**config.mk**
```make
export PLATFORM = ihp-sg13g2
export DESIGN_NAME = booth_multiplier16
export DESIGN_NICKNAME = d
export VERILOG_FILES = /design/src/rtl/booth_mul_pkg.sv /design/src/rtl/booth_r4_encoder.sv /design/src/rtl/booth_multiplier16.sv
export SDC_FILE = /design/constraint.sdc
export NUM_CORES = 1
export LEC_CHECK = 0
export BUFFER_PORTS_ARGS = -buffer_cell sg13g2_buf_2
export CAP_MARGIN = 25
export CORE_MARGIN = 20
export CORE_UTILIZATION = 55
export DETAILED_ROUTE_END_ITERATION = 6
export PLACE_DENSITY = 0.77
export SETUP_SLACK_MARGIN = 0.15
export SLEW_MARGIN = 15
export SYNTH_ARGS = -nofsm -noshare
export SYNTH_HDL_FRONTEND = slang
export SYNTH_SLANG_ARGS = --single-unit
```
**constraint.sdc**
```tcl
create_clock -name clk -period 3.3 [get_ports clk]
set_input_delay 0.33 -clock clk [delete_from_list [all_inputs] [get_ports clk]]
set_output_delay 0.33 -clock clk [all_outputs]
set_load 0.01 [all_outputs]
```
**src/rtl/booth_mul_pkg.sv**
```systemverilog
// Shared constants, state/op encodings and the radix-4 Booth window decode
// for the iterative signed 16x16 multiplier.
package booth_mul_pkg;

    localparam int unsigned WIDTH  = 16;            // operand width, must be even
    localparam int unsigned PROD_W = 2 * WIDTH;     // product width
    localparam int unsigned ITER   = WIDTH / 2;     // one bit-pair retired per clock
    localparam int unsigned A_W    = WIDTH + 2;     // accumulator holds +/-2M without overflow
    localparam int unsigned Q_W    = WIDTH + 1;     // multiplier plus the implicit y[-1] bit
    localparam int unsigned CNT_W  = $clog2(ITER);

    typedef enum logic {
        IDLE,
        CALC
    } state_e;

    typedef enum logic [2:0] {
        PP_ZERO,
        PP_POS1,
        PP_POS2,
        PP_NEG1,
        PP_NEG2
    } booth_op_e;

    // Radix-4 Booth recoding of the window {y[i+1], y[i], y[i-1]}
    function automatic booth_op_e booth_decode(input logic [2:0] w);
        booth_op_e op;
        case (w)
            3'b001, 3'b010: op = PP_POS1;
            3'b011:         op = PP_POS2;
            3'b100:         op = PP_NEG2;
            3'b101, 3'b110: op = PP_NEG1;
            default:        op = PP_ZERO;
        endcase
        return op;
    endfunction

endpackage

```
**src/rtl/booth_r4_encoder.sv**
```systemverilog
// Combinational radix-4 Booth partial-product generator.
// Ports:
//   window  3-bit Booth window Q[2:0]
//   m       sign-extended multiplicand (A_W bits)
//   pp_c    selected partial product: 0, +M, +2M, -M or -2M (A_W bits)
module booth_r4_encoder
    import booth_mul_pkg::*;
(
    input  logic [2:0]     window,
    input  logic [A_W-1:0] m,
    output logic [A_W-1:0] pp_c
);

    booth_op_e      op_c;
    logic [A_W-1:0] m2_c;

    // 2M; m carries two sign bits so the shift cannot overflow
    assign m2_c = {m[A_W-2:0], 1'b0};

    always_comb begin
        pp_c = '0;
        op_c = booth_decode(window);
        case (op_c)
            PP_POS1: pp_c = m;
            PP_POS2: pp_c = m2_c;
            PP_NEG1: pp_c = A_W'(-m);
            PP_NEG2: pp_c = A_W'(-m2_c);
            default: pp_c = '0;
        endcase
    end

endmodule

```
**src/rtl/booth_multiplier16.sv**
```systemverilog
// Iterative signed 16x16 radix-4 Booth multiplier, 8 iteration cycles per product.
// Optional build macro BOOTH_MUL_ZERO_SKIP_EN: a zero operand completes in one
// cycle without entering CALC.
// Ports:
//   clk, rst_n  clock, asynchronous active-low reset
//   start       multiply request, sampled when idle
//   real_x      signed multiplicand
//   real_y      signed multiplier
//   busy        high while iterating
//   done        one-cycle completion pulse
//   product     signed 32-bit product, held until the next completion
module booth_multiplier16
    import booth_mul_pkg::*;
(
    input  logic              clk,
    input  logic              rst_n,
    input  logic              start,
    input  logic [WIDTH-1:0]  real_x,
    input  logic [WIDTH-1:0]  real_y,
    output logic              busy,
    output logic              done,
    output logic [PROD_W-1:0] product
);

    state_e           state_q, state_d;
    logic [CNT_W-1:0] count_q;
    logic [A_W-1:0]   a_q, m_q;
    logic [Q_W-1:0]   q_q;

    logic [A_W-1:0]   pp_c, a_sum_c, a_sh_c;
    logic [Q_W-1:0]   q_sh_c;
    logic             zero_c, load_c, skip_c, step_c, last_c;

`ifdef BOOTH_MUL_ZERO_SKIP_EN
    assign zero_c = (real_x == '0) || (real_y == '0);
`else
    assign zero_c = 1'b0;
`endif

    booth_r4_encoder u_encoder (
        .window (q_q[2:0]),
        .m      (m_q),
        .pp_c   (pp_c)
    );

    // Accumulate, then arithmetic shift {A,Q} right by two
    assign a_sum_c          = a_q + pp_c;
    assign {a_sh_c, q_sh_c} = {{2{a_sum_c[A_W-1]}}, a_sum_c, q_q[Q_W-1:2]};

    // State register
    always_ff @(posedge clk or negedge rst_n) begin
        if (!rst_n) state_q <= IDLE;
        else        state_q <= state_d;
    end

    // Next-state logic
    always_comb begin
        state_d = state_q;
        case (state_q)
            IDLE: if (start && !zero_c) state_d = CALC;
            CALC: if (count_q == CNT_W'(ITER - 1)) state_d = IDLE;
            default: state_d = IDLE;
        endcase
    end

    // Datapath control strobes
    always_comb begin
        load_c = 1'b0;
        skip_c = 1'b0;
        step_c = 1'b0;
        last_c = 1'b0;
        case (state_q)
            IDLE: begin
                load_c = start && !zero_c;
                skip_c = start && zero_c;
            end
            CALC: begin
                step_c = 1'b1;
                last_c = (count_q == CNT_W'(ITER - 1));
            end
            default: ;
        endcase
    end

    // Operand, accumulator and result registers
    always_ff @(posedge clk or negedge rst_n) begin
        if (!rst_n) begin
            count_q <= '0;
            a_q     <= '0;
            q_q     <= '0;
            m_q     <= '0;
            busy    <= 1'b0;
            done    <= 1'b0;
            product <= '0;
        end else begin
            done <= last_c || skip_c;
            if (load_c) begin
                m_q     <= {{(A_W - WIDTH){real_x[WIDTH-1]}}, real_x};
                q_q     <= {real_y, 1'b0};
                a_q     <= '0;
                count_q <= '0;
                busy    <= 1'b1;
            end else if (step_c) begin
                a_q     <= a_sh_c;
                q_q     <= q_sh_c;
                count_q <= count_q + CNT_W'(1);
            end
            if (last_c) begin
                // High half sits in A, low half in Q[16:1]
                product <= PROD_W'({a_sh_c, q_sh_c[Q_W-1:1]});
                busy    <= 1'b0;
            end else if (skip_c) begin
                product <= '0;
            end
        end
    end

endmodule

```
**ihp-sg13g2_excerpts/config.mk**
```make
# From ihp-sg13g2/config.mk (excerpt)
# The design's config.mk overrides what is set with ?=.
export DONT_USE_CELLS += \
sg13g2_lgcp_1 \
sg13g2_sighold \
sg13g2_slgcp_1 \
sg13g2_dfrbp_2
export MIN_ROUTING_LAYER    ?= Metal2
export MAX_ROUTING_LAYER    ?= Metal5
```
**ihp-sg13g2_excerpts/tech.lef**
```lef
# From ihp-sg13g2/lef/sg13g2_tech.lef (excerpt)
LAYER Metal2
  TYPE ROUTING ;
  DIRECTION VERTICAL ;
  PITCH 0.48 ;
  WIDTH 0.20 ;
END Metal2
LAYER Metal3
  TYPE ROUTING ;
  DIRECTION HORIZONTAL ;
  PITCH 0.42 ;
  WIDTH 0.20 ;
END Metal3
LAYER Metal4
  TYPE ROUTING ;
  DIRECTION VERTICAL ;
  PITCH 0.48 ;
  WIDTH 0.20 ;
END Metal4
LAYER Metal5
  TYPE ROUTING ;
  DIRECTION HORIZONTAL ;
  PITCH 0.42 ;
  WIDTH 0.20 ;
END Metal5
# From ihp-sg13g2/lef/sg13g2_stdcell.lef (excerpt)
SITE CoreSite
  CLASS CORE ;
  SIZE 0.48 BY 3.78 ;
END CoreSite
```
**ihp-sg13g2_excerpts/setRC.tcl**
```tcl
# From ihp-sg13g2/setRC.tcl (excerpt)
# kohm/um and pF/um, for estimates until the routed wires are extracted.
set_layer_rc -layer Metal2 -resistance 2.53519E-03 -capacitance 1.69121E-04
set_layer_rc -layer Metal3 -resistance 1.54329E-03 -capacitance 1.82832E-04
set_layer_rc -layer Metal4 -resistance 6.31424E-04 -capacitance 1.66454E-04
set_layer_rc -layer Metal5 -resistance 6.84051E-04 -capacitance 8.57431E-05
set_wire_rc -signal -resistance 2.07259E-03 -capacitance 1.73072E-04
set_wire_rc -clock -resistance 2.48603E-03 -capacitance 1.44812E-04
```
**ihp-sg13g2_excerpts/cells.lib**
```liberty
/* Excerpt of the cell library that the flow read, with its values unchanged. It holds, for a
   selection of cell families, the type with the most total area after synthesis (run 1). It also
   covers part of the worst setup path after layout (run 1). Delay tables are given for some arcs of
   that path. Where several tables fit an arc's edges, the slowest sets its delay; tables that set
   no delay on this path are left out. Everything else is left out. */
/* ihp-sg13g2/lib/sg13g2_stdcell_typ_1p20V_25C.lib */
library (sg13g2_stdcell_typ_1p20V_25C) {
  delay_model : table_lookup;
  capacitive_load_unit (1,pf);
  leakage_power_unit : "1pW";
  time_unit : "1ns";
  voltage_unit : "1V";
  nom_temperature : 25;
  nom_voltage : 1.2;
  operating_conditions (sg13g2_stdcell_typ_1p20V_25C) {
    process : 1;
    temperature : 25;
    voltage : 1.2;
  }
  lu_table_template (TIMING_DELAY_7x7ds1) {
    variable_1 : input_net_transition;
    variable_2 : total_output_net_capacitance;
  }
  cell (sg13g2_a21oi_1) {
    area : 9.072;
    cell_leakage_power : 114.477;
    pin (Y) {
      direction : "output";
      function : "!((A1*A2)+B1)";
    }
    pin (A1) {
      direction : "input";
      capacitance : 0.00301392;
      rise_capacitance : 0.00298592;
      fall_capacitance : 0.00304192;
    }
    pin (A2) {
      direction : "input";
      capacitance : 0.00304949;
      rise_capacitance : 0.00309582;
      fall_capacitance : 0.00300316;
    }
    pin (B1) {
      direction : "input";
      capacitance : 0.00287829;
      rise_capacitance : 0.0029488;
      fall_capacitance : 0.00280779;
    }
  }
  cell (sg13g2_a221oi_1) {
    area : 14.5152;
    pin (Y) {
      direction : "output";
      function : "!((A1*A2)+(B1*B2)+C1)";
      timing () {
        related_pin : "B2";
        timing_sense : negative_unate;
        timing_type : combinational;
        when : "(A1 * !A2 * B1 * !C1)";
        cell_fall (TIMING_DELAY_7x7ds1) {
          index_1 ("0.0186, 0.0966, 0.174, 0.3294, 0.6408, 1.263, 2.5074");
          index_2 ("0.001, 0.0234, 0.039, 0.0648, 0.108, 0.18, 0.3");
          values ( \
            "0.0498867, 0.144557, 0.208951, 0.315094, 0.492748, 0.787983, 1.27972", \
            "0.0800068, 0.18212, 0.247017, 0.353326, 0.530963, 0.826473, 1.31815", \
            "0.100425, 0.214726, 0.282057, 0.389489, 0.567224, 0.862767, 1.35506", \
            "0.129374, 0.268733, 0.343758, 0.457696, 0.638548, 0.934714, 1.42675", \
            "0.1694, 0.353987, 0.444873, 0.575019, 0.771857, 1.07811, 1.5724", \
            "0.220905, 0.479876, 0.597688, 0.762222, 0.994104, 1.3355, 1.85523", \
            "0.286116, 0.650508, 0.818112, 1.03769, 1.33628, 1.75066, 2.34459" \
          );
        }
      }
    }
    pin (A1) {
      direction : "input";
      capacitance : 0.00296655;
      rise_capacitance : 0.00294125;
      fall_capacitance : 0.00299185;
    }
    pin (A2) {
      direction : "input";
      capacitance : 0.00300247;
      rise_capacitance : 0.00305076;
      fall_capacitance : 0.00295419;
    }
    pin (B1) {
      direction : "input";
      capacitance : 0.00292453;
      rise_capacitance : 0.00291621;
      fall_capacitance : 0.00293285;
    }
    pin (B2) {
      direction : "input";
      capacitance : 0.00302059;
      rise_capacitance : 0.00308525;
      fall_capacitance : 0.00295594;
    }
    pin (C1) {
      direction : "input";
      capacitance : 0.0028559;
      rise_capacitance : 0.00293337;
      fall_capacitance : 0.00277843;
    }
  }
  cell (sg13g2_buf_2) {
    area : 9.072;
    pin (X) {
      direction : "output";
      function : "A";
      timing () {
        related_pin : "A";
        timing_sense : positive_unate;
        timing_type : combinational;
        cell_fall (TIMING_DELAY_7x7ds1) {
          index_1 ("0.0186, 0.0966, 0.174, 0.3294, 0.6408, 1.263, 2.5074");
          index_2 ("0.001, 0.0468, 0.078, 0.1296, 0.216, 0.36, 0.6");
          values ( \
            "0.0610477, 0.122568, 0.157706, 0.215185, 0.311077, 0.470558, 0.736255", \
            "0.0973287, 0.160149, 0.195372, 0.252816, 0.348678, 0.508213, 0.773823", \
            "0.121182, 0.185907, 0.221283, 0.278717, 0.374545, 0.533945, 0.799671", \
            "0.154834, 0.224317, 0.259635, 0.317004, 0.4127, 0.572011, 0.837483", \
            "0.200369, 0.278554, 0.314848, 0.371552, 0.466412, 0.625818, 0.890958", \
            "0.25536, 0.348347, 0.386094, 0.442896, 0.537948, 0.696205, 0.961124", \
            "0.323575, 0.436744, 0.478766, 0.539276, 0.635419, 0.794093, 1.05872" \
          );
        }
      }
    }
    pin (A) {
      direction : "input";
      capacitance : 0.00261926;
      rise_capacitance : 0.002663;
      fall_capacitance : 0.00257552;
    }
  }
  cell (sg13g2_dfrbpq_1) {
    area : 48.9888;
    cell_leakage_power : 510.516;
    pin (Q) {
      direction : "output";
      function : "IQ";
    }
    pin (CLK) {
      direction : "input";
      capacitance : 0.00276968;
      rise_capacitance : 0.00296935;
      fall_capacitance : 0.00253673;
    }
    pin (D) {
      direction : "input";
      capacitance : 0.00141962;
      rise_capacitance : 0.00140953;
      fall_capacitance : 0.00142972;
    }
    pin (RESET_B) {
      direction : "input";
      capacitance : 0.00508666;
      rise_capacitance : 0.00509659;
      fall_capacitance : 0.00507838;
    }
    ff (IQ,IQN) {
      clear : "RESET_B'";
      clocked_on : "CLK";
      next_state : "D";
    }
  }
  cell (sg13g2_mux2_1) {
    area : 18.144;
    cell_leakage_power : 246.339;
    pin (X) {
      direction : "output";
      function : "(!S*A0)+(S*A1)";
    }
    pin (A0) {
      direction : "input";
      capacitance : 0.00278055;
      rise_capacitance : 0.00282301;
      fall_capacitance : 0.00273808;
    }
    pin (A1) {
      direction : "input";
      capacitance : 0.00288461;
      rise_capacitance : 0.0029269;
      fall_capacitance : 0.00284232;
    }
    pin (S) {
      direction : "input";
      capacitance : 0.00505031;
      rise_capacitance : 0.00509659;
      fall_capacitance : 0.00500403;
    }
  }
  cell (sg13g2_nand2_1) {
    area : 7.2576;
    cell_leakage_power : 81.2456;
    pin (Y) {
      direction : "output";
      function : "!(A*B)";
    }
    pin (A) {
      direction : "input";
      capacitance : 0.00288593;
      rise_capacitance : 0.00292764;
      fall_capacitance : 0.00284422;
    }
    pin (B) {
      direction : "input";
      capacitance : 0.00297812;
      rise_capacitance : 0.00309603;
      fall_capacitance : 0.0028602;
    }
  }
  cell (sg13g2_o21ai_1) {
    area : 9.072;
    cell_leakage_power : 126.64;
    pin (Y) {
      direction : "output";
      function : "!((A1+A2)*B1)";
    }
    pin (A1) {
      direction : "input";
      capacitance : 0.00337155;
      rise_capacitance : 0.00346418;
      fall_capacitance : 0.00327892;
    }
    pin (A2) {
      direction : "input";
      capacitance : 0.0033406;
      rise_capacitance : 0.00352754;
      fall_capacitance : 0.00315366;
    }
    pin (B1) {
      direction : "input";
      capacitance : 0.00320963;
      rise_capacitance : 0.00329962;
      fall_capacitance : 0.00311964;
    }
  }
}
```
# Word level (Yosys, flattened, before mapping)

Index checks and enable logic that the tools add are counted.

Add/subtract/negate cells: 4
Multiply operators: 0
Div/mod/pow operators: 0
$lt $le $gt $ge: 0
Equal/unequal tests: 11
Shift operators: 0
Multiplexer cells: 17
Bitwise gates (word level): 1
Reduce and logical (&&, ||, !) cells: 4

Operator list:

| operator                                                         | count |
|---|---|
| 18-bit case mux with 4 select lines                              | 1 |
| 18-bit 2-to-1 mux                                                | 2 |
| 18-bit negator                                                   | 2 |
| 17-bit 2-to-1 mux                                                | 2 |
| 32-bit 2-to-1 mux                                                | 1 |
| 18-bit adder                                                     | 1 |
| 3-bit == test (second input constant)                            | 5 |
| 3-bit by 2-bit == test with 1-bit output (second input constant) | 4 |
| 3-bit case mux with 4 select lines                               | 1 |
| 1-bit 2-to-1 mux                                                 | 7 |
| 3-bit by 1-bit == test with 1-bit output (second input constant) | 2 |
| 3-bit 2-to-1 mux                                                 | 2 |
| 2-bit nonzero test                                               | 2 |
| 2-bit OR reduction                                               | 2 |
| 3-bit by 1-bit adder with 3-bit output (second input constant)   | 1 |
| 1-bit case mux with 2 select lines                               | 1 |
| 1-bit inverter                                                   | 1 |

Flip-flop bits (word level): 89
Latch bits: 0
Memory bits (writable): 0
Memory bits (read-only): 0
Bits of input ports: 35
Logic and storage cells: 45
Memories: 0

# Depth between registers and ports, before layout

Gate-level depths: netlist (run 1).

Depth after elaboration: 8
Depth in mapped cells: 18
Depth with buffers taken out: 14

# Hierarchy

A second synthesis (run 1) with hierarchy kept.

Cell total of the unflattened synthesis: 724
Area, all modules: 10885.7 um2

By module, submodules not included:

| module             | times used | cells an instance | area each (um2) |
|---|---|---|---|
| booth_multiplier16 | 1          | 455               | 8235.4 |
| booth_r4_encoder   | 1          | 269               | 2650.3 |

# Least setup slack after synthesis (run 1)

Ideal clock, no wire load.

Path kind: reg-to-reg
Start point: reg m_q[0]
End point: reg product[31]
Arrival: 2.325 ns
Data required time: 3.178 ns
Slack: 0.853 ns
Stages on the path, launching flop included: 19
Path buffers: 4
Period minus slack after synthesis: 2.447 ns
Cell sequence: dfrbpq_1 buf_8 or4_1 buf_4 or2_1 mux2_1 a22oi_1 buf_2 xnor2_1 or4_1 a22oi_1 nor2_1 nor2_1 a221oi_1 nor4_2 or2_1 buf_4 a221oi_1 mux2_1

Cells in the longest elaborated chain, start to end: 4
Elaborated cells on any way between the ends: 5

RTL lines:

| what                                     | line                                           | source |
|---|---|---|
| start: declaration                       | booth_multiplier16.sv:27                       | `logic [A_W-1:0] a_q, m_q;` |
| start signal: assignment                 | booth_multiplier16.sv:98                       | `m_q <= {{(A_W - WIDTH){real_x[WIDTH-1]}}, real_x};` |
| 18-bit negator, on equally long branches | booth_r4_encoder.sv:26, booth_r4_encoder.sv:27 |  |
| 18-bit case mux with 4 select lines *    | booth_r4_encoder.sv:23                         | `case (op_c)` |
| 18-bit adder *                           | booth_multiplier16.sv:47                       | `assign a_sum_c = a_q + pp_c;` |
| 32-bit 2-to-1 mux *                      | booth_multiplier16.sv:108                      | `if (last_c) begin` |
| end signal: assignment                   | booth_multiplier16.sv:110                      | `product <= PROD_W'({a_sh_c, q_sh_c[Q_W-1:1]});` |
| end: declaration                         | booth_multiplier16.sv:22                       | `output logic [PROD_W-1:0] product` |

Every way passes the cells marked *; elsewhere a longest branch is shown, timed or not. The select of a mux whose other input is x is not followed.
A chain may end at the register's enable or synchronous reset.

# Worst setup path after layout (run 1)

Same ends and word-level chain as after synthesis.

# Cells and area after synthesis (run 1), for the excerpt's cell types

Cells by type:

| library cell     | count | area (um2) |
|---|---|---|
| dfrbpq_1         | 87    | 4262.0 |
| mux2_1           | 41    | 743.9 |
| o21ai_1          | 81    | 734.8 |
| nand2_1          | 69    | 500.8 |
| a21oi_1          | 46    | 417.3 |
| a221oi_1         | 20    | 290.3 |
| buf_2            | 12    | 108.9 |
| other types (27) | 346   | 3484.8 |
| total            | 702   | 10542.8 |

# Cell delays on the worst setup path of the routed design (run 1)

With extracted wires. A load is pins plus wire; the timer also models wire resistance, so a delay can differ from the table's value at that load.

Path kind: reg-to-reg
Clock arrival at the launching flip-flop: 0.3308 ns

Arcs:

| library cell | pins     | edge in and out | wire delay to the input (ns) | input transition (ns) | fanout | output load (pF) | arc delay (ns) | output arrival (ns) |
|---|---|---|---|---|---|---|---|---|
| dfrbpq_1     | CLK -> Q | rise -> fall    | 0.0000                       | 0.0373                | 8      | 0.0423           | 0.2595         | 0.5903 |
| nor4_2       | A -> Y   | fall -> rise    | 0.0007                       | 0.1344                | 5      | 0.0220           | 0.2720         | 0.8629 |
| buf_1        | A -> X   | rise -> rise    | 0.0000                       | 0.2402                | 7      | 0.0324           | 0.2094         | 1.0723 |
| a21o_1       | A1 -> X  | rise -> rise    | 0.0003                       | 0.1388                | 1      | 0.0054           | 0.1445         | 1.2172 |
| nand3_1      | B -> Y   | rise -> fall    | 0.0000                       | 0.0391                | 1      | 0.0043           | 0.0805         | 1.2977 |
| a22oi_1      | A1 -> Y  | fall -> rise    | 0.0000                       | 0.0653                | 5      | 0.0238           | 0.2076         | 1.5054 |
| xnor2_1      | A -> Y   | rise -> fall    | 0.0002                       | 0.2280                | 4      | 0.0131           | 0.1731         | 1.6787 |
| or4_1        | A -> X   | fall -> fall    | 0.0000                       | 0.1158                | 1      | 0.0057           | 0.2356         | 1.9143 |
| a22oi_1      | A2 -> Y  | fall -> rise    | 0.0001                       | 0.0494                | 1      | 0.0048           | 0.0955         | 2.0099 |
| buf_2        | A -> X   | rise -> rise    | 0.0000                       | 0.0792                | 4      | 0.0233           | 0.1195         | 2.1294 |
| nor2_1       | A -> Y   | rise -> fall    | 0.0006                       | 0.0586                | 1      | 0.0062           | 0.0530         | 2.1830 |
| nor2_1       | A -> Y   | fall -> rise    | 0.0001                       | 0.0469                | 2      | 0.0092           | 0.0992         | 2.2822 |
| a221oi_1     | B2 -> Y  | rise -> fall    | 0.0001                       | 0.0983                | 1      | 0.0051           | 0.0991         | 2.3814 |
| buf_2        | A -> X   | fall -> fall    | 0.0000                       | 0.0788                | 3      | 0.0179           | 0.1119         | 2.4933 |
| nor4_2       | A -> Y   | fall -> rise    | 0.0003                       | 0.0406                | 3      | 0.0154           | 0.2050         | 2.6986 |
| or2_1        | A -> X   | rise -> rise    | 0.0003                       | 0.1881                | 7      | 0.0339           | 0.2173         | 2.9163 |
| a221oi_1     | A1 -> Y  | rise -> fall    | 0.0004                       | 0.1437                | 2      | 0.0106           | 0.1512         | 3.0678 |
| mux2_1       | A1 -> X  | fall -> fall    | 0.0002                       | 0.1211                | 1      | 0.0050           | 0.1500         | 3.2181 |

Arrival: 3.2181 ns
Data required time: 3.5170 ns
Slack: 0.2989 ns

==> results of run 1 <==
-- flip-flops by register name, indices dropped and copies added, names as in the netlist --
| register | cells |
|---|---|
| q_q | 17 |
| m_q | 16 |
| a_q | 16 |
| done | 1 |
| count_q | 3 |
| busy | 1 |
| state_q | 1 |
| product | 32 |
-- kinds of logic after synthesis --
family          Yosys count
simple gates            267
mux                      41
compound gates          182
flops                    87
xor+xnor                 37
buf+inv                  88
-- metal layers --
layer	vias up	global-route usage (%)	part of all wire, %
Metal1	2718	-	-
Metal2	2518	23.29	55
Metal3	164	13.07	41
Metal4	2	0.2434	3.6
Metal5	-	0	0.019
-- critical path, stage by stage (launching register included) --
cell      delay (ps)
dfrbpq_1         260
nor4_2           270
buf_1            210
a21o_1           140
nand3_1           80
a22oi_1          210
xnor2_1          170
or4_1            240
a22oi_1          100
buf_2            120
nor2_1            50
nor2_1           100
a221oi_1         100
buf_2            110
nor4_2           200
or2_1            220
a221oi_1         150
mux2_1           150
-- placed cells by master, fill, tap and decap left out --
cell / synthesis / routed
nor4_1: 4 / 4
and4_1: 2 / 2
nor2b_2: 2 / 2
dfrbpq_1: 87 / 87
xnor2_1: 22 / 22
nor3_2: 1 / 1
o21ai_1: 81 / 81
or4_1: 2 / 2
a221oi_1: 20 / 20
nand2b_1: 12 / 12
inv_1: 19 / 28
nand3_1: 28 / 28
nand2_2: 2 / 2
buf_8: 5 / 16
buf_4: 6 / 1
nor4_2: 3 / 3
a21oi_1: 46 / 46
a22oi_1: 17 / 17
nor2b_1: 22 / 22
xor2_1: 15 / 15
buf_2: 12 / 73
or2_1: 10 / 10
and3_1: 5 / 5
or3_1: 3 / 3
mux2_1: 41 / 41
a21oi_2: 1 / 1
nand3b_1: 8 / 8
nor2_1: 38 / 38
buf_1: 46 / 78
a21o_1: 17 / 17
nor3_1: 11 / 11
nand4_1: 11 / 11
and2_1: 34 / 34
nand2_1: 69 / 69
-- per-stage QoR --
step | instances | area [sq um] | utilization [%] | hold WS (ps) | worst slack [ps]
floorplan | 702 | 10540 | - | 266.7 | 853.2
CTS | 799 | 11480 | 62.76 | 147.8 | 297.4
global route | 810 | 11570 | 63.23 | 143.7 | 115.6
global placement | 773 | 11040 | 60.35 | 273.4 | 462.7
detailed placement | 773 | 11040 | 60.35 | 277.0 | 324.8
finish | 810 | 11570 | 63.23 | 158.2 | 298.9
-- cell type report --
type	instances	area share, %
Clock buffer	17	3.389
Timing Repair Buffer	151	10.62
Sequential cell	87	36.85
Clock inverter	9	0.4236
Inverter	19	0.8943
Multi-Input combinational cell	527	47.82
-- cells in the mapped netlist --
cell type,number
nand2b_1,12
buf_2,12
nor4_1,4
xor2_1,15
and2_1,34
nor3_1,11
and4_1,2
nand4_1,11
o21ai_1,81
nand2_1,69
nand3b_1,8
nor4_2,3
buf_1,46
nor3_2,1
a21o_1,17
or3_1,3
nand2_2,2
nor2_1,38
nor2b_1,22
a221oi_1,20
dfrbpq_1,87
xnor2_1,22
a22oi_1,17
mux2_1,41
nand3_1,28
a21oi_2,1
inv_1,19
or2_1,10
nor2b_2,2
buf_4,6
or4_1,2
and3_1,5
a21oi_1,46
buf_8,5
-- final timing paths --
| kind | start | to | slack [ps] | cells after the start |
|---|---|---|---|---|
| max in group asynchronous | rst_n | m_q[8] | 2210 | 4 |
| min in group asynchronous | rst_n | product[7] | 220 | 1 |
| max | m_q[0] | product[31] | 300 | 17 |
| min | real_x[3] | m_q[3] | 160 | 3 |
| max reg2reg | m_q[0] | product[31] | 300 | 17 |
| min reg2reg | product[20] | product[20] | 290 | 2 |
-- what timing repair did --
item                                    4_1_cts  5_1_grt
setup buffers                                 0       11
gates resized for setup                       0        0
endpoints found under the setup margin        0        5
==> flow_summary.toml, run 1 <==
[status]
run_status = "finished, violations left"
violations = "max-fanout violations"

[final_layout]
areaGrowthSynthToFinish_pct = 9.689
drive_above_1_share_pct = 12.22
layout.nets = 838
fill_cells = 966
insertedDiodeCount = 0
ff_latch_area_sq_um = 4262
multi_input_area_sq_um = 5530

[routing]
firstDrtPassIters = 5
postRouteAntennaNets = 0
wl_per_cell_um = 25.90
vias_per_cell = 6.669
drt-metal2-wl_mm = 11.52
wl_metal3_mm = 8.703
vias = 5402
drc = 0
routed-wl-metal4_um = 756
drt_wl_total_mm = 20.98
drtIter0Drc = 401

[sta]
worst_pin_slew_ps = 515.0
rsz0062_at_grt = "false"
max_freq_ghz = 0.3332
drv_fanout = 1
relSlewSlack_pct = 79.46
fin_crit_ps = 3001
hold_viol = 0
fin_setup_tns_ps = 0
skew_ps = 9.137
drv_slew = 0
setup_viol = 0
timing.final.crit_share_pct = 90.94

[yosys]
synthCells = 702
synthDistinctLibCells = 34
synthTopCellsByArea = "dfrbpq_1 40%, mux2_1 7.1%, o21ai_1 7.0%"
synthMuxAreaShare_pct = 7.056
synth_top_cell_area_share_pct = 40.43
syn-num-nets = 737
avgSynthCellArea_sq_um = 15.02
synth_compound_area_share_pct = 17.62
yosysWarnings = 1
ys_seq_area_share_pct = 40.43
syn_area_sq_um = 10540
synthSimpleGateAreaFrac_pct = 22.68
synth-seq-cells = 87
synth_top_cell_by_area = "dfrbpq_1"
post_synth_xor_area_fraction_pct = 5.094
synth_comb_area_leader = "simple AND/OR/NAND/NOR gates"

[clocking]
htreeDepth = 4
clock_latency_ps = 340
ctsHoldBuffers = 0
clk_pin_slew_ps = 40
clockRootBuffer = "buf_4"
clk_path_buf_depth = 2
clock-sinks = 87
cts_inserted_buffers = 17
cts_tree = "built"

[place]
dp_hpwl_mm = 16.24
gp_congestion = 0.4970
io_buffers = 68

[flow_run]
cap_violations = 0

[global_routing]
overflow = 0
grt_max_degree = 17
first_global_vias = 5244
grt_pass1_wl_mm = 33.09
grt.total_usage_pct = 8.848
grt_antenna_before_repair = 0

[setup_path]
arrival_ps = 3220
critPathCaptureType = "flop"
critPathLaunchType = "flop"
crit_type = "flop to flop"
crit_fanout = 8
critical_path_required_ps = 3520

[floorplanning]
fp.dieH_um = 178.5
rows = 35
io_pins = 69
nWellTaps = 0
die_x_um = 178.5
initial_core_util_pct = 57.65
core_area_sq_um = 18290
dieArea_sq_um = 31850

[min_path]
hp-class = "input port to flop"
Power of run 1 is left out: the tool's default activity adds up to more than one toggle a clock period on the data nets, which glitch-free logic cannot reach.
==> inputs of run 2 (changes only) <==
--- a/config.mk
+++ b/config.mk
@@ -8,9 +8,9 @@
 export BUFFER_PORTS_ARGS = -buffer_cell sg13g2_buf_2
 export CAP_MARGIN = 25
 export CORE_MARGIN = 20
-export CORE_UTILIZATION = 55
+export CORE_UTILIZATION = 54
 export DETAILED_ROUTE_END_ITERATION = 6
-export PLACE_DENSITY = 0.77
+export PLACE_DENSITY = 0.78
 export SETUP_SLACK_MARGIN = 0.15
 export SLEW_MARGIN = 15
 export SYNTH_ARGS = -nofsm -noshare
==> constraint.sdc (replaced) <==
create_clock -name clk -period 2.6 [get_ports clk]
set_input_delay 0.26 -clock clk [delete_from_list [all_inputs] [get_ports clk]]
set_output_delay 0.26 -clock clk [all_outputs]
set_load 0.01 [all_outputs]
==> flow_summary.toml, run 2 (synthesis gave the netlist of run 1 again) <==
[status]
run_status = "finished, violations left"
violations = "max-fanout violations, negative setup slack"

[sta]
rsz0062_at_grt = "true"
timing.final.crit_share_pct = 115.1
relSlewSlack_pct = 75.94
setup_ws_ps = -391.6
fin_setup_tns_ps = -3953
drv_fanout = 1
skew_ps = 6.184
worst_pin_slew_ps = 603.4
drv_slew = 0
setup_viol = 16
max_freq_ghz = 0.3343
hold_viol = 0
whs_ps = 146.6
fin_crit_ps = 2992

[routing]
drt_wl_total_mm = 25.81
firstDrtPassIters = 5
vias = 6335
drc = 0
postRouteAntennaNets = 0
drtIter0Drc = 551
wl_per_cell_um = 27.75
vias_per_cell = 6.812

[setup_path]
crit_type = "flop to flop"
critPathLaunchType = "flop"
crit_cells = 21
cp_top_family = "simple AND/OR/NAND/NOR gates"
crit_fanout = 6
crit_slowest_cell = "or4_1"
critical_path_required_ps = 2740
critPathCaptureType = "flop"
cpPeakStageDelay_ps = 280
critPathMostFrequentCell = "buf_1"
reg2reg_depth = 21
path_cells = "or4_1, buf_8, nand3_1, nand4_1, a22oi_1, nor3_2, or4_1, a22oi_1, buf_2, buf_1, o21ai_1, o21ai_1, o21ai_1, buf_1, buf_2, buf_1, buf_1, buf_1, nor2_1, xnor2_1, o21ai_1"
crit_buf_inv = 8
arrival_ps = 3130

[place]
dp_hpwl_mm = 16.90
gp_congestion = 0.4995
io_buffers = 68
dp_worst_setup_slack_ps = -107.3

[floorplanning]
core_area_sq_um = 18940
dieArea_sq_um = 32300
fp.dieH_um = 179.7
rows = 36
nWellTaps = 0
io_pins = 69
die_x_um = 179.7
initial_core_util_pct = 55.66

[final_layout]
drive_above_1_share_pct = 17.85
areaGrowthSynthToFinish_pct = 24.94
top_register = "product"
insertedDiodeCount = 0
top_regs = "product x32, q_q x17"
fill_cells = 830
post-route-util_pct = 69.54
layout.nets = 958
final_common_cell = "buf_1"
layout_common_cells = "161 x buf_1, 95 x buf_2, 81 x o21ai_1, 80 x dfrbpq_1, 68 x nand2_1"
largest_reg_flops = 32

[min_path]
hp-class = "input port to flop"
hold_depth = 3

[clocking]
clock_latency_ps = 290
clock-sinks = 87
clk_path_buf_depth = 2
clockRootBuffer = "buf_8"
htreeDepth = 4
cts_tree = "built"
cts_inserted_buffers = 17
ctsHoldBuffers = 0
clk_pin_slew_ps = 30

[global_routing]
grt_pass1_wl_mm = 36.58
overflow = 0
first_global_vias = 5665
grt_antenna_before_repair = 0
grt_max_degree = 17
grt.total_usage_pct = 9.707

[flow_run]
cap_violations = 0
-- run 2: changes by cell type in the layout (fill, tap and decap cells not counted), moves of 4 or more --
cell      before  now
a21oi_1       46   35
buf_1         78  161
dfrbpq_1      87   80
buf_8         16   12
dfrbpq_2       0    7
buf_16         0   16
buf_2         73   95
a21oi_2        1   12
-- run 2: per-layer routing --
metal	routed length (um)	GRT usage, %	up-vias
Metal3	9668	13.47	431
Metal5	8	0	-
Metal4	2595	0.4391	4
Metal2	13540	26.47	2937
Metal1	-	-	2963
-- run 2: layout make-up --
| class | count | area (sq um) | share of cell area (%) |
|---|---|---|---|
| multi-input cells | 527 | 5648 | 42.88 |
| inverters | 19 | 103.4 | 0.7851 |
| repair buffers | 271 | 2348 | 17.82 |
| flip-flops and latches | 87 | 4275 | 32.45 |
| clock inverters | 9 | 48.99 | 0.3719 |
| clock buffers | 17 | 749.3 | 5.689 |
-- run 2: worst min-delay path, cell delays in order --
cell	delay [ps]
buf_2	60
nand2_1	40
o21ai_1	50
-- run 2: through the flow --
step | cells | cell area [sq um]
after global routing | 930 | 13170
after detailed placement | 818 | 11410
after global placement | 818 | 11410
final | 930 | 13170
after CTS | 894 | 12660
after floorplan | 702 | 10540
-- run 2: path summary, 6_finish.rpt --
path                                to  slack (ps)   startpoint
max reg2reg                product[27]        -390       m_q[1]
max                        product[27]        -390       m_q[1]
min in group asynchronous       q_q[7]         220        rst_n
min                             m_q[3]         150    real_x[3]
min reg2reg                product[17]         290  product[17]
max in group asynchronous  product[21]        1640        rst_n
-- run 2: repair_timing --
item / in CTS / in global routing
setup endpoints to repair: 10 / 22
setup buffers: 50 / 36
pin swaps: 31 / 45
resized for setup: 29 / 44
Power of run 2 is left out for the same reason.
==> inputs of run 3 (changes only) <==
--- a/config.mk
+++ b/config.mk
@@ -5,7 +5,7 @@
 export SDC_FILE = /design/constraint.sdc
 export NUM_CORES = 1
 export LEC_CHECK = 0
-export BUFFER_PORTS_ARGS = -buffer_cell sg13g2_buf_2
+export BUFFER_PORTS_ARGS = -buffer_cell sg13g2_buf_4
 export CAP_MARGIN = 25
 export CORE_MARGIN = 20
 export CORE_UTILIZATION = 54
==> flow_summary.toml, run 3 (synthesis gave the netlist of run 1 again) <==
[final_layout]
layout_common_cells = "121 x buf_1, 82 x dfrbpq_1, 81 x o21ai_1, 71 x buf_4, 66 x nand2_1"
areaGrowthSynthToFinish_pct = 22.90
drive_above_1_share_pct = 16.36
top_register = "product"
fill_cells = 897
top_regs = "product x32, q_q x17"
insertedDiodeCount = 0
post-route-util_pct = 68.41
layout.nets = 908
final_cell_area_sq_um = 12960
largest_reg_flops = 32
final_common_cell = "buf_1"

[sta]
hold_viol = 0
rsz0062_at_grt = "true"
drv_slew = 0
max_freq_ghz = 0.3659
fin_setup_tns_ps = -807.1
relSlewSlack_pct = 79.44
worst_pin_slew_ps = 515.6
skew_ps = 5.315
fin_crit_ps = 2733
setup_ws_ps = -133.3
drv_fanout = 1
timing.final.crit_share_pct = 105.1
setup_viol = 11

[global_routing]
grt_max_degree = 17
overflow = 0
grt_antenna_before_repair = 0
first_global_vias = 5624
grt_pass1_wl_mm = 36.16
grt.total_usage_pct = 9.663

[routing]
vias_per_cell = 6.524
wl_metal3_mm = 9.190
drc = 0
drt-metal2-wl_mm = 12.51
drt_wl_total_mm = 23.01
drtIter0Drc = 456
routed-wl-metal4_mm = 1.292
postRouteAntennaNets = 0
wl_per_cell_um = 26.15
firstDrtPassIters = 5
vias = 5741

[setup_path]
cpPeakStageDelay_ps = 260
crit_slowest_cell = "or4_1"
crit_type = "flop to flop"
critical_path_required_ps = 2780
arrival_ps = 2910
crit_fanout = 4
critPathCaptureType = "flop"
critPathMostFrequentCell = "buf_1"
critPathLaunchType = "flop"
ff2ff_setup_slack_ps = -130

[place]
dp_hpwl_mm = 16.75
io_buffers = 68
dpl_cell_area_sq_um = 11720
gp_congestion = 0.5047

[clocking]
htreeDepth = 4
clock-sinks = 87
clk_path_buf_depth = 2
clockRootBuffer = "buf_8"
cts_tree = "built"
clk_pin_slew_ps = 30
cts_inserted_buffers = 17
ctsHoldBuffers = 0
clock_latency_ps = 300

[floorplanning]
io_pins = 69
die_x_um = 179.7
nWellTaps = 0
dieArea_sq_um = 32300
fp.dieH_um = 179.7
rows = 36
initial_core_util_pct = 55.66
core_area_sq_um = 18940

[status]
run_status = "finished, violations left"
violations = "max-fanout violations, negative setup slack"

[flow_run]
cap_violations = 0

[min_path]
hp-class = "input port to flop"
run 3: cell count changes in the layout (fill, tap and decap cells not counted), moves of 3 or more:
cell     before  now
buf_2        95   27
buf_4         4   71
buf_1       161  121
buf_8        12    3
a21oi_1      35   42
a21oi_2      12    5
nor2b_1      19   22
nor2b_2       5    2
run 3: path summary, 6_finish.rpt:
path                        startpoint     endpoint  cells after the start
max                             m_q[3]  product[21]                     27
min                          real_x[1]       m_q[1]                      3
max reg2reg                     m_q[3]  product[21]                     27
min reg2reg                product[22]  product[22]                      2
max in group asynchronous        rst_n      m_q[13]                      4
min in group asynchronous        rst_n   product[5]                      1
run 3: timing repair:
item	CTS	global route
gates cloned	0	0
gates resized for setup	21	20
setup endpoints to repair	10	18
pin swaps	23	20
setup buffers	34	8
run 3: stage by stage:
step	hold WS, ps	instances	worst slack (ps)
4_1_cts	114.2	872	60.83
5_1_grt	115.7	880	-299.9
3_5_place_dp	278.4	812	-42.28
2_1_floorplan	266.7	702	153.2
6_report	130.5	880	-133.3
3_3_place_gp	276.8	812	122.5
run 3: worst max-delay path, delay by kind of cell, from the launching register on:
kind / cells / cell delay [ps]
AO/OA/AOI/OAI: 2 / 240
XOR/XNOR: 2 / 250
flip-flops: 1 / 190
multiplexers: 1 / 130
buffers and inverters: 20 / 1380
AND/OR/NAND/NOR: 2 / 410
run 3: final cells by class:
type	count	area, sq um	area share, %
Clock buffer	17	749.3	5.783
Multi-Input combinational cell	527	5583	43.08
Clock inverter	9	48.99	0.3780
Timing Repair Buffer	221	2201	16.98
Sequential cell	87	4271	32.96
Inverter	19	105.2	0.8121
run 3: metal layers:
metal,GRT usage (%),share of wire (%)
Metal5,0,0.087
Metal4,0.4391,5.6
Metal3,13.87,40
Metal2,25.75,54
Power of run 3 is left out for the same reason.
